===== src/rtl/pc_next_gen_pkg.sv =====
// Shared definitions for the next-PC generation stage: state encoding and
// default reset/trap vectors and sequential increment.
package pc_next_gen_pkg;

    typedef enum logic [1:0] {
        BOOT       = 2'd0,
        RUN        = 2'd1,
        HOLD       = 2'd2,
        HOLD_REDIR = 2'd3
    } pcg_state_t;

    localparam logic [31:0] RESET_VECTOR_DEF = 32'h0000_0000;
    localparam logic [31:0] TRAP_VECTOR_DEF  = 32'h0000_0100;
    localparam int          INC_DEF          = 4;

endpackage


===== src/rtl/pc_redirect_sel.sv =====
// Combinational redirect selector: priority trap > jump > branch, with
// misaligned targets rerouted to the trap vector.
module pc_redirect_sel #(
    parameter int              XLEN        = 32,
    parameter logic [XLEN-1:0] TRAP_VECTOR = '0
) (
    input  logic            trap,
    input  logic            jump,
    input  logic            branch_taken,
    input  logic [XLEN-1:0] jump_target,
    input  logic [XLEN-1:0] branch_target,
    output logic            req,
    output logic [XLEN-1:0] target,
    output logic            misaligned
);

    logic [XLEN-1:0] raw_target;

    always_comb begin
        // NOTE: every output gets a default first so no path leaves a latch behind.
        raw_target = branch_target;
        if (trap)      raw_target = TRAP_VECTOR;
        else if (jump) raw_target = jump_target;

        req        = trap | jump | branch_taken;
        misaligned = req && (raw_target[1:0] != 2'b00);
        target     = misaligned ? TRAP_VECTOR : raw_target;
    end

endmodule


===== src/rtl/pc_next_gen.sv =====
// Next-PC generation: sequential increment, stall hold, prioritised redirects,
// a pending redirect held across a stall, and a saturating redirect counter.
module pc_next_gen
    import pc_next_gen_pkg::*;
#(
    parameter int              XLEN         = 32,
    parameter logic [XLEN-1:0] RESET_VECTOR = XLEN'(RESET_VECTOR_DEF),
    parameter logic [XLEN-1:0] TRAP_VECTOR  = XLEN'(TRAP_VECTOR_DEF),
    parameter int              INC          = INC_DEF
) (
    input  logic            clk,
    input  logic            rst,
    input  logic [XLEN-1:0] pc_cur,
    input  logic            stall,
    input  logic            branch_taken,
    input  logic [XLEN-1:0] branch_target,
    input  logic            jump,
    input  logic [XLEN-1:0] jump_target,
    input  logic            trap,
    output logic [XLEN-1:0] pc_next,
    output logic            redirect,
    output logic            misalign_err,
    output logic [31:0]     redirect_cnt
);

    pcg_state_t      state, state_d;
    logic [XLEN-1:0] pend_target;
    logic            pend_misalign;

    logic            live_req, live_mis;
    logic [XLEN-1:0] live_target;
    logic            pend_req, pend_mis_sel;
    logic [XLEN-1:0] pend_sel_target;
    logic            pend_load;

    pc_redirect_sel #(.XLEN(XLEN), .TRAP_VECTOR(TRAP_VECTOR)) u_live_sel (
        .trap          (trap),
        .jump          (jump),
        .branch_taken  (branch_taken),
        .jump_target   (jump_target),
        .branch_target (branch_target),
        .req           (live_req),
        .target        (live_target),
        .misaligned    (live_mis)
    );

    // The pending target was already resolved when latched, so it passes
    // through unchanged; its stored misalign flag is merged below.
    pc_redirect_sel #(.XLEN(XLEN), .TRAP_VECTOR(TRAP_VECTOR)) u_pend_sel (
        .trap          (1'b0),
        .jump          (state == HOLD_REDIR),
        .branch_taken  (1'b0),
        .jump_target   (pend_target),
        .branch_target ('0),
        .req           (pend_req),
        .target        (pend_sel_target),
        .misaligned    (pend_mis_sel)
    );

    always_comb begin
        pc_next      = pc_cur;
        redirect     = 1'b0;
        misalign_err = 1'b0;
        pend_load    = 1'b0;
        state_d      = state;

        if (rst) begin
            pc_next = RESET_VECTOR;
        end else begin
            case (state)
                BOOT: begin
                    pc_next = RESET_VECTOR;
                    if (!stall) state_d = RUN;
                end
                default: begin
                    if (stall) begin
                        // Newest request overwrites any older pending one.
                        if (live_req) begin
                            pend_load = 1'b1;
                            state_d   = HOLD_REDIR;
                        end else if (state == RUN) begin
                            state_d = HOLD;
                        end
                    end else begin
                        state_d = RUN;
                        if (live_req) begin
                            pc_next      = live_target;
                            redirect     = 1'b1;
                            misalign_err = live_mis;
                        end else if (pend_req) begin
                            pc_next      = pend_sel_target;
                            redirect     = 1'b1;
                            misalign_err = pend_misalign | pend_mis_sel;
                        end else begin
                            pc_next = pc_cur + XLEN'(INC);
                        end
                    end
                end
            endcase
        end
    end

    always_ff @(posedge clk) begin
        // NOTE: sequential state uses non-blocking assignments so every register
        // samples pre-edge values regardless of statement order.
        if (rst) begin
            state         <= BOOT;
            pend_target   <= '0;
            pend_misalign <= 1'b0;
            redirect_cnt  <= '0;
        end else begin
            state <= state_d;
            if (pend_load) begin
                pend_target   <= live_target;
                pend_misalign <= live_mis;
            end
            if (redirect && (redirect_cnt != 32'hFFFF_FFFF))
                redirect_cnt <= redirect_cnt + 32'd1;
        end
    end

endmodule


===== config.mk =====
export PLATFORM = ihp-sg13g2
export DESIGN_NAME = pc_next_gen
export DESIGN_NICKNAME = d
export VERILOG_FILES = /design/src/rtl/pc_next_gen_pkg.sv /design/src/rtl/pc_redirect_sel.sv /design/src/rtl/pc_next_gen.sv
export SDC_FILE = /design/constraint.sdc
export NUM_CORES = 1
export LEC_CHECK = 0
export BUFFER_PORTS_ARGS = -buffer_cell sg13g2_buf_1
export CAP_MARGIN = 40
export CORE_UTILIZATION = 55
export CTS_CLUSTER_DIAMETER = 200
export DETAILED_ROUTE_END_ITERATION = 6
export PLACE_DENSITY = 0.83
export SLEW_MARGIN = 15
export SYNTH_ARGS = -nofsm -noshare
export SYNTH_HDL_FRONTEND = slang
export SYNTH_SLANG_ARGS = --single-unit

===== constraint.sdc =====
create_clock -name clk -period 2 [get_ports clk]
set_input_delay 0.2 -clock clk [delete_from_list [all_inputs] [get_ports clk]]
set_output_delay 0.2 -clock clk [all_outputs]
set_load 0.1 [all_outputs]

==> results of run 1 <==
## tightest hold or removal path, delay by kind of cell
kind / cells / cell delay [ps]
buffers and inverters: 1 / 50
AND/OR/NAND/NOR: 1 / 40
multiplexers: 1 / 120
AO/OA/AOI/OAI: 1 / 60
## how the worst max path moves through the flow
stage	startpoint	cells past startpoint	slack (ps)	to
floorplan	pc_cur[9]	7	-210	pc_next[27]
global placement	pc_cur[2]	9	230	pc_next[20]
detailed placement	jump	10	160	pc_next[18]
CTS	state[1]$_SDFFE_PP0P_	6	60	pc_next[16]
global route	state[0]$_SDFFE_PP0P_	8	20	pc_next[31]
finish	state[0]$_SDFFE_PP0P_	8	130	pc_next[31]
## metrics by stage
| step | cell area [um2] | setup slack, ps | setup TNS, ps |
|---|---|---|---|
| 3_5_place_dp | 12000 | 164 | 0 |
| 6_report | 12500 | 128 | 0 |
| 3_3_place_gp | 12000 | 230 | 0 |
| 2_1_floorplan | 10400 | -206 | -370 |
| 4_1_cts | 12400 | 57.5 | 0 |
| 5_1_grt | 12500 | 19.8 | 0 |
## synth_stat cells (14+ instances only)
master     n
buf_2     21
a221oi_1  24
nor3_1    31
inv_1     23
and4_1    15
buf_1     43
o21ai_1   31
nor2_1    81
nor4_1    14
nand3_1   42
and2_1    28
mux2_1    32
xnor2_1   25
a21oi_1   65
nand2_1   63
a22oi_1   22
dfrbpq_1  67
nand4_1   16
## layer usage
metal	up-vias	global-route usage	part of all wire
Metal5	-	0	0.0042
Metal2	2812	0.333	0.50
Metal1	3040	-	-
Metal4	14	0.0108	0.083
Metal3	343	0.186	0.42
## power by group through the flow
stage               clock network, mW  registers [mW]  logic, mW
CTS                              1.04            1.83      0.523
finish                           1.03            1.83      0.533
global route                     1.10            1.83      0.570
detailed placement                  0            1.85      0.520
floorplan                           0            1.85      0.340
global placement                    0            1.85      0.510
## kinds of logic (layout without fill, tap and decap cells)
| logic type | Yosys count | after routing |
|---|---|---|
| simple gates | 332 | 332 |
| compound gates | 154 | 154 |
| buf+inv | 90 | 302 |
| flops | 67 | 67 |
| mux | 32 | 32 |
| xor+xnor | 31 | 31 |
| other cells | 1 | 67 |
## flip-flops by register name (all words and copies together), names as in the netlist
register,cells
state,2
redirect_cnt,32
pend_target,32
pend_misalign,1
## repair_timing
item / CTS / global route
resized for setup: 0 / 6
setup buffers: 0 / 1
endpoints found under the hold margin: 0 / 0
setup endpoints to repair: 0 / 12
## final cells by class
cell class                      instances  share of cell area
Tie cell                               67              0.0390
Inverter                               23              0.0100
Sequential cell                        67               0.264
Timing Repair Buffer                  249               0.190
Multi-Input combinational cell        549               0.460
Clock buffer                           17              0.0315
Clock inverter                         13             0.00568
## layout by cell type, fill, tap and decap left out, types with 29 or more instances in the layout
cell type	count
buf_1	210
nor2_1	78
tiehi	67
dfrbpq_1	66
a21oi_1	65
nand2_1	62
buf_8	50
nand3_1	42
inv_1	36
mux2_1	32
o21ai_1	31
nor3_1	29
==> summary.md, run 1 <==
| Metric | Value |
|---|---|
| Status | finished, violations left |
| Failing checks | fanout limit |
| Fmax | between 500 and 600 MHz |
| Ordered cell list for the critical path | nand2_2 > nor4_2 > buf_2 > a21oi_1 > o21ai_1 > a21oi_1 > nor3_2 > buf_8 |
| IO buf count | around 170 |
| CTS tree | built |
| Seq/Total Area, Yosys | 0.342 |
| DR vias | about 6200 |
| Pins over their slew limit | 0 |
| Routability congestion estimate | roughly 0.56 |
| Synth warnings | 1 |
| Overall routing resource usage | 0.128 |
| Largest net degree at the start of global routing | 17 |
| Clock Sinks | 67 |
| Area of the multi-input gates | between 5000 and 6000 um2 |
| Final wirelength | between 20 and 30 mm |
| Fin crit period | ~1900 ps |
| Setup violators final | 0 |
| Yosys cell types | 34 |
| FF-to-FF path depth | 7 |
| Core ar. | ~17000 um2 |
| Post-synthesis mux area share | 0.0605 |
| CTS buffer count | 17 |
| RSZ-0062 raised after global routing | no |
| Clk root buf | buf_4 |
| Hold_sp | jump_target[26] |
| Post-synthesis register bit count | 67 |
| Max VDD drop | 5.51 mV |
| Post-route ant nets | 0 |
| Detailed Routing Iterations Pass 1 | 5 |
| Metal4 wire len | 2.18 mm |
| CP Buf/Inv Count | 2 |
| Flop2flop setup slack | approximately 260 ps |
| Area of the die | around 28000 um2 |
| Wire length on Metal3 | 11.0 mm |
| Synthesized cell area | between 9000 and 10000 um2 |
| # Taps | 0 |
| Global-route wire length before repair | slightly above 40 mm |
| Die Y | around 170 um |
| Final non-filler cell total | 985 |
| Hold buffers post-CTS | 0 |
| Hold_ws | 176 ps |
| Clk pwr share | 0.303 |
| DRC | 0 |
| Sequential Power Share | 0.540 |
| Pins over their fanout limit | 1 |
| Cell count after placement | roughly 950 |
| Crit start category | flop |
| Die width | between 150 and 200 um |
| Core Util, Final | 0.737 |
| Grt total ovfl | 0 |
| Cell taking the most area after synthesis | dfrbpq_1 |
| Tot Pwr | around 3.4 mW |
| Metal2 WL | roughly 13 mm |
| Clock Pin Slew Worst Setup and Hold Paths | roughly 30 ps |
| Switch Pwr | roughly 0.76 mW |
| Mapped Cells | 707 |
| Cell Pwr Density | between 200 and 300 nW/um2 |
| Max Cap Viol | 0 |
| Top cell type's share of synthesized area | 0.342 |
| Post-DP HPWL | around 22 mm |
| Required time of the critical path | ~1800 ps |
| Pint | 2.64 mW |
| Min-Delay Path Depth | 4 |
| Reg2Reg Launch Point | redirect_cnt[22]$_SDFFE_PP0P_ |
| Post-DR wirelength/cell | approximately 27 um |
| CP arrival | 1670 ps |
| Prevailing post-synth register cell | dfrbpq_1 |
| H-tree levels | 4 |
| Initial Util | 0.568 |
| Share of layout cells above drive strength 1 | 0.0792 |
| Reg area | 3280 um2 |
| Initial DRC count | 656 |
| Simple-gate area share of the yosys netlist | 0.312 |
| Number of global-route vias before repair | slightly above 6000 |
| Crit end category | primary output |
| Setup Skew | roughly 5.0 ps |
| Top post-synthesis cells by area | dfrbpq_1 34%, a21oi_1 6.1%, nor2_1 6.1% |
| I/O pins | between 150 and 200 |
| CP peak stage delay | 250 ps |
| Worst-Skew Late Latency | 330 ps |
| Leakage | about 350 nW |
| WHS Endpoint | pend_target[26]$_SDFFE_PP0P_ |
| Drt via density | 6.30 |
| Hold/Removal Path Class | input pin to flop |
| XOR/XNOR Fraction of Synth Area | 0.0469 |
| Filler cell count | roughly 790 |
| Synth-to-layout area growth | 29.8% |
| Combinational family with the most area after synthesis | simple AND/OR/NAND/NOR gates |
| Syn Area/Cell | about 14 um2 |
| CP dominant cell by count | a21oi_1 |
| Final #Nets | between 1000 and 1500 |
| FF-to-FF End | redirect_cnt[19]$_SDFFE_PP0P_ |
| Compound-Gate Fraction of Synth Area | 0.168 |
| Row cnt | 34 |
| Sw Ratio | 0.224 |
| Max-slew headroom | 0.793 |
| Diode count | 0 |
| Setup CP Type | flop to primary output |
| Cell family with most CP delay | simple AND/OR/NAND/NOR gates |
| Fin crit share | 0.936 |
| Worst Max-Slew Pin Slew | roughly 520 ps |
| Fin. Hold Viols | 0 |
| Antenna violations before repair | 0 |
| Comb pwr share | 0.157 |
| CP max stage cell | nor4_2 |
| Maximum clock path buffer count | 2 |
| Worst-path maximum fanout | 6 |
No activity file was read; power rests on OpenSTA's default activity.
==> run 2, diff against run 1 <==
--- a/config.mk
+++ b/config.mk
@@ -7,11 +7,13 @@
 export LEC_CHECK = 0
 export BUFFER_PORTS_ARGS = -buffer_cell sg13g2_buf_1
 export CAP_MARGIN = 40
-export CORE_UTILIZATION = 55
+export CORE_UTILIZATION = 57
 export CTS_CLUSTER_DIAMETER = 200
 export DETAILED_ROUTE_END_ITERATION = 6
-export PLACE_DENSITY = 0.83
+export PLACE_DENSITY = 0.84
+export SKIP_CTS_REPAIR_TIMING = 1
 export SLEW_MARGIN = 15
 export SYNTH_ARGS = -nofsm -noshare
 export SYNTH_HDL_FRONTEND = slang
+export SYNTH_HIERARCHICAL = 1
 export SYNTH_SLANG_ARGS = --single-unit
==> summary.md, run 2 <==
| Metric | Value |
|---|---|
| Status | finished, violations left |
| Failing checks | fanout limit |
| Crit end category | primary output |
| Die width | 175 um (+4.5%) |
| Cell Pwr Density | 285 nW/um2 (+4.6%) |
| Fin crit share | 0.961 (+0.0256) |
| Pins over their fanout limit | 1 (unchanged) |
| Post-DP HPWL | 22.6 mm (+4.2%) |
| Initial DRC count | 587 (-11%) |
| Diode count | 0 (unchanged) |
| CTS buffer count | 17 (unchanged) |
| Post-synthesis register bit count | 67 (unchanged) |
| Final #Nets | 1254 (+17%) |
| # Taps | 0 (unchanged) |
| Routability congestion estimate | 0.573 (+1.9%) |
| Yosys cell types | 36 (+5.9%) |
| Post-route ant nets | 0 (unchanged) |
| Most frequent cells in the layout | 206 x buf_1, 97 x nand2_1, 75 x mux2_1, 70 x and2_1, 67 x tiehi |
| Die Y | 175 um (+4.5%) |
| Pins over their slew limit | 0 (unchanged) |
| Worst-Skew Late Latency | 290 ps (-40 ps) |
| Leading cell types by count after synthesis | 97 x nand2_1, 75 x mux2_1, 72 x a21oi_1 |
| Setup Skew | 7.33 ps (+2.31 ps) |
| Maximum clock path buffer count | 2 (unchanged) |
| Metal2 WL | 14.5 mm (+11%) |
| Crit start category | flop |
| Required time of the critical path | 1800 ps (about the same) |
| CP arrival | 1720 ps (+50 ps) |
| Cell count after placement | 1120 (+17%) |
| Max-slew headroom | 0.793 (about the same) |
| DRC | 0 (unchanged) |
| Wire length on Metal3 | 13.7 mm (+25%) |
| Worst-path maximum fanout | 4 (-2) |
| IO buf count | 167 (unchanged) |
| Leakage | 377 nW (+7.1%) |
| Mapped Cells | 835 (+18%) |
| Setup violators final | 0 (unchanged) |
| Share of layout cells above drive strength 1 | 0.104 (+0.0249) |
| RSZ-0062 raised after global routing | yes |
| Max Cap Viol | 0 (unchanged) |
| Drt via density | 6.10 (-3.2%) |
| Prevailing post-synth register cell | dfrbpq_1 |
| DR vias | 7097 (+14%) |
| Final non-filler cell total | 1163 (+18%) |
| Syn Area/Cell | 13.3 um2 (-1.9%) |
| Max VDD drop | 10.2 mV (+85%) |
| Top cell type's share of synthesized area | 0.295 (-0.0468) |
| Antenna violations before repair | 0 (unchanged) |
| Fin. Hold Viols | 0 (unchanged) |
| Worst Max-Slew Pin Slew | 519 ps (-0.847 ps) |
| Fin crit period | 1920 ps (+51.1 ps) |
| Dpl ws | 133 ps (-31.0 ps) |
| Most numerous cell in the Yosys netlist | nand2_1 |
| Hold/Removal Path Class | input pin to flop |
| Synth warnings | 5 (+4) |
| Post-DR wirelength/cell | 26.0 um (-2.9%) |
| Seq/Total Area, Yosys | 0.295 (-0.0468) |
| Flop2flop setup slack | 260 ps (about the same) |
| Area of the die | 30500 um2 (+9.3%) |
| Synth-to-layout area growth | 32.2% |
| FF-to-FF End | redirect_cnt[29]$_SDFFE_PP0P_ |
| Grt total ovfl | 0 (unchanged) |
| Hold_sp | branch_target[0] |
| Clock Sinks | 67 (unchanged) |
| Cell taking the most area after synthesis | dfrbpq_1 |
| I/O pins | 168 (unchanged) |
| Clock Pin Slew Worst Setup and Hold Paths | 30 ps (about the same) |
| Core Util, Final | 0.777 (+0.0395) |
| Final worst slack | 77.2 ps (-51.1 ps) |
| Initial Util | 0.587 (+0.0192) |
| Min-Delay Path Depth | 4 (unchanged) |
| Synthesized cell area | 11100 um2 (+16%) |
| Final wirelength | 30.2 mm (+15%) |
| Global-route wire length before repair | 45.1 mm (+8.6%) |
| Detailed Routing Iterations Pass 1 | 5 (unchanged) |
| Core ar. | 18900 um2 (+12%) |
| Fmax | 520 MHz (-2.7%) |
| H-tree levels | 4 (unchanged) |
| Overall routing resource usage | 0.127 (-0.000217) |
| Biggest regs | pend_target x32, redirect_cnt x32, state x2 |
| Clk root buf | buf_8 |
| Number of global-route vias before repair | 6848 (+10%) |
| Reg2Reg Launch Point | state[0]$_SDFFE_PP0P_ |
| CTS tree | built |
| FF-to-FF path depth | 10 (+3) |
| Top post-synthesis cells by area | dfrbpq_1 30%, mux2_1 12%, nand2_1 6.3% |
| Metal4 wire len | 1.89 mm (-13%) |
| Filler cell count | 799 (+1.0%) |
| Largest net degree at the start of global routing | 17 (unchanged) |
| Setup CP Type | flop to primary output |
| WHS Endpoint | pend_target[0]$_SDFFE_PP0P_ |
| Row cnt | 36 (+5.9%) |
| Commonest non-fill, non-tap cell in the layout | buf_1 |
## run 2: power by group
part | internal, mW | switching [mW]
clock network | 1.21 | 0.527
logic | 0.240 | 0.377
registers | 1.83 | 0.00610
total | 3.28 | 0.910
## run 2: worst max path at each step
stage,start,to,slack [ps]
final,pend_target[1]$_SDFFE_PP0P_,pc_next[24],80
after global routing,pend_target[0]$_SDFFE_PP0P_,pc_next[24],-40
after CTS,state[1]$_SDFFE_PP0P_,pc_next[2],-200
after detailed placement,state[1]$_SDFFE_PP0P_,pc_next[2],130
after global placement,jump,pc_next[21],180
after floorplan,state[1]$_SDFFE_PP0P_,pc_next[20],-220
## run 2: logic make-up after synthesis
kind of cell	after synthesis	synth area share
and+or+nand+nor	400	0.327
AOI/OAI and AO/OA	190	0.172
buffers and inverters	101	0.0827
muxes	75	0.122
DFF	67	0.295
other	2	0.00130
## run 2: critical path, stage by stage, from the launching register on
cell and delay (ps):
dfrbpq_2 180, or2_1 130, a221oi_1 180, buf_2 140
buf_8 80, and2_1 80, a22oi_1 100, a21o_1 150
a221oi_1 230, buf_8 170
## run 2: area by class of cell
class                      instances  area, um2  area share
clock inverter                    13       70.8     0.00481
clock buffer                      17        749      0.0509
tie                              106        769      0.0523
multi-input combinational        665       7010       0.477
timing repair buffer             269       2670       0.182
inverter                          26        149      0.0101
sequential                        67       3290       0.224
## run 2: routing by layer
layer / global-route usage / vias to the layer above / share of wire
Metal1: - / 3520 / -
Metal2: 0.311 / 3223 / 0.48
Metal3: 0.205 / 339 / 0.45
Metal4: 0.00593 / 15 / 0.063
Metal5: 0 / - / 0.0036
## run 2: per-stage QoR
stage	TNS, ps	instance area (um2)	hold WS (ps)	power [mW]
floorplan	-1130	12000	276	2.25
global placement	0	13600	287	2.42
detailed placement	0	13600	289	2.43
CTS	-1780	14400	179	4.16
global route	-173	14700	180	4.31
finish	0	14700	194	4.19
==> run 3, diff against run 2 <==
--- a/config.mk
+++ b/config.mk
@@ -11,6 +11,7 @@
 export CTS_CLUSTER_DIAMETER = 200
 export DETAILED_ROUTE_END_ITERATION = 6
 export PLACE_DENSITY = 0.84
+export REMOVE_ABC_BUFFERS = 1
 export SKIP_CTS_REPAIR_TIMING = 1
 export SLEW_MARGIN = 15
 export SYNTH_ARGS = -nofsm -noshare
==> summary.md, run 3 (synthesis gave the netlist of run 2 again) <==
| Metric | Value |
|---|---|
| Setup Skew | 16.5 ps (+9.17 ps) |
| CP Buf/Inv Count | 3 (unchanged) |
| Hold/Removal Path Class | input pin to flop |
| Max VDD drop | 8.04 mV (-21%) |
| Reg area | 3290 um2 (-0.11%) |
| H-tree levels | 4 (unchanged) |
| Initial Util | 0.587 (unchanged) |
| Global-route wire length before repair | 44.1 mm (-2.1%) |
| Worst-path maximum fanout | 7 (+3) |
| Commonest non-fill, non-tap cell in the layout | buf_1 |
| Biggest regs | pend_target x32, redirect_cnt x32, state x2 |
| Crit end category | primary output |
| Failing checks | fanout limit |
| Wire length on Metal3 | 11.9 mm (-13%) |
| CTS tree | built |
| Sw Ratio | 0.212 (-0.00490) |
| Drt via density | 6.04 (-1.0%) |
| Clock Pin Slew Worst Setup and Hold Paths | 30 ps (about the same) |
| DR vias | 7011 (-1.2%) |
| Switch Pwr | 0.883 mW (-2.9%) |
| Largest net degree at the start of global routing | 17 (unchanged) |
| Core ar. | 18900 um2 (unchanged) |
| CP arrival | 1790 ps (+70 ps) |
| Comb pwr share | 0.145 (-0.002) |
| Post-DP HPWL | 22.8 mm (+0.95%) |
| Clk root buf | buf_8 |
| Share of layout cells above drive strength 1 | 0.0853 (-0.0188) |
| Row cnt | 36 (unchanged) |
| Worst-Skew Late Latency | 300 ps (about the same) |
| Max-slew headroom | 0.808 (+0.0145) |
| Filler cell count | 857 (+7.3%) |
| Initial DRC count | 605 (+3.1%) |
| Grt total ovfl | 0 (unchanged) |
| # Taps | 0 (unchanged) |
| Hold_sp | trap |
| Number of global-route vias before repair | 6699 (-2.2%) |
| Cell count after placement | 1121 (+0.089%) |
| Pins over their slew limit | 0 (unchanged) |
| Final #Nets | 1252 (-0.16%) |
| Fmax | 503 MHz (-3.2%) |
| Fin. Hold Viols | 0 (unchanged) |
| Reg2Reg Launch Point | state[0]$_SDFFE_PP0P_ |
| Fin crit period | 1990 ps (+63.4 ps) |
| Setup violators final | 0 (unchanged) |
| Antenna violations before repair | 0 (unchanged) |
| Max Cap Viol | 0 (unchanged) |
| Die Y | 175 um (unchanged) |
| Overall routing resource usage | 0.124 (-0.00378) |
| DRC | 0 (unchanged) |
| I/O pins | 168 (unchanged) |
| Final wirelength | 28.6 mm (-5.1%) |
| Status | finished, violations left |
| Cell Pwr Density | 285 nW/um2 (about the same) |
| CP peak stage delay | 200 ps (-30 ps) |
| Ordered cell list for the critical path | and2_2 > nor3_2 > inv_2 > or2_2 > buf_1 > nor4_1 > a221oi_1 > or2_1 > a21oi_1 > buf_8 |
| CTS buffer count | 17 (unchanged) |
| Setup CP Type | flop to primary output |
| Area of the die | 30500 um2 (unchanged) |
| Diode count | 0 (unchanged) |
| CP Launch Point | state[0]$_SDFFE_PP0P_ |
| Post-route ant nets | 0 (unchanged) |
| Cell family with most CP delay | simple AND/OR/NAND/NOR gates |
| Metal2 WL | 14.8 mm (+2.0%) |
| Clk pwr share | 0.414 (about the same) |
| Detailed Routing Iterations Pass 1 | 5 (unchanged) |
| CP max stage cell | nor4_1 |
| Fin crit share | 0.993 (+0.0317) |
| Clock Sinks | 67 (unchanged) |
| Post-DR wirelength/cell | 24.7 um (-5.0%) |
| Most frequent cells in the layout | 214 x buf_1, 97 x nand2_1, 75 x mux2_1, 70 x and2_1 |
| Metal4 wire len | 1.86 mm (-1.3%) |
| Area of the multi-input gates | 6960 um2 (-0.75%) |
| Pins over their fanout limit | 1 (unchanged) |
| Maximum clock path buffer count | 2 (unchanged) |
| Setup TNS | 0 ps (unchanged) |
| RSZ-0062 raised after global routing | yes |
| Tot Pwr | 4.17 mW (-0.67%) |
| Synth-to-layout area growth | 31.2% |
| Final non-filler cell total | 1161 (-0.17%) |
| Routability congestion estimate | 0.547 (-4.5%) |
| Required time of the critical path | 1800 ps (about the same) |
| Crit start category | flop |
| Pint | 3.28 mW (about the same) |
| Sequential Power Share | 0.441 (+0.003) |
| Die width | 175 um (unchanged) |
| Leakage | 369 nW (-2.1%) |
| Worst Max-Slew Pin Slew | 483 ps (-36.4 ps) |
| IO buf count | 167 (unchanged) |
==> run 3: cell types whose count changed in the layout (fill, tap and decap cells not counted), sizes merged <==
| cell | previous run | this run |
|---|---|---|
| buf | 286 | 284 |
==> run 3: per-layer routing <==
layer / GRT usage / share of wire / vias to the layer above
Metal1: - / - / 3514
Metal3: 0.180 / 0.42 / 321
Metal5: 0 / 0.0019 / -
Metal2: 0.328 / 0.52 / 3170
Metal4: 0.00356 / 0.065 / 6
==> run 3: power by group through the flow <==
stage / Sequential, mW / Clock (mW) / Combinational (mW)
after floorplan: 1.85 / 0 / 0.326
after global placement: 1.85 / 0 / 0.560
after detailed placement: 1.85 / 0 / 0.568
after CTS: 1.83 / 1.75 / 0.572
after global routing: 1.84 / 1.81 / 0.651
final: 1.84 / 1.73 / 0.605
==> run 3: worst register-to-register path: cells and delay by family (launching register included) <==
family	cells	stage delay, ps
AND/OR/NAND/NOR	6	1060
multiplexers	1	210
flip-flops	1	200
buffers and inverters	2	120
==> run 3: per-stage QoR <==
step	area [um2]	util	hold slack, ps	setup slack, ps
global route	14600	0.771	203	-47.1
CTS	14400	0.758	166	-198
finish	14600	0.771	184	13.8
detailed placement	13500	0.715	295	110
global placement	13500	0.715	286	168
floorplan	11100	-	250	-1260
==> run 3: path summary, 6_finish.rpt <==
check	end	slack (ps)	cells past startpoint
setup / recovery	pc_next[8]	10	10
hold / removal	pend_misalign$_SDFFE_PP0P_	180	4
setup reg to reg	redirect_cnt[22]$_SDFFE_PP0P_	290	9
hold reg to reg	pend_target[23]$_SDFFE_PP0P_	300	2
==> run 3: layout make-up <==
cell class                 instances  share of cell area
clock buffer                      17              0.0513
clock inverter                    13             0.00485
inverter                          26              0.0102
multi-input combinational        665               0.477
sequential                        67               0.225
tie                              106              0.0527
timing repair buffer             267               0.179
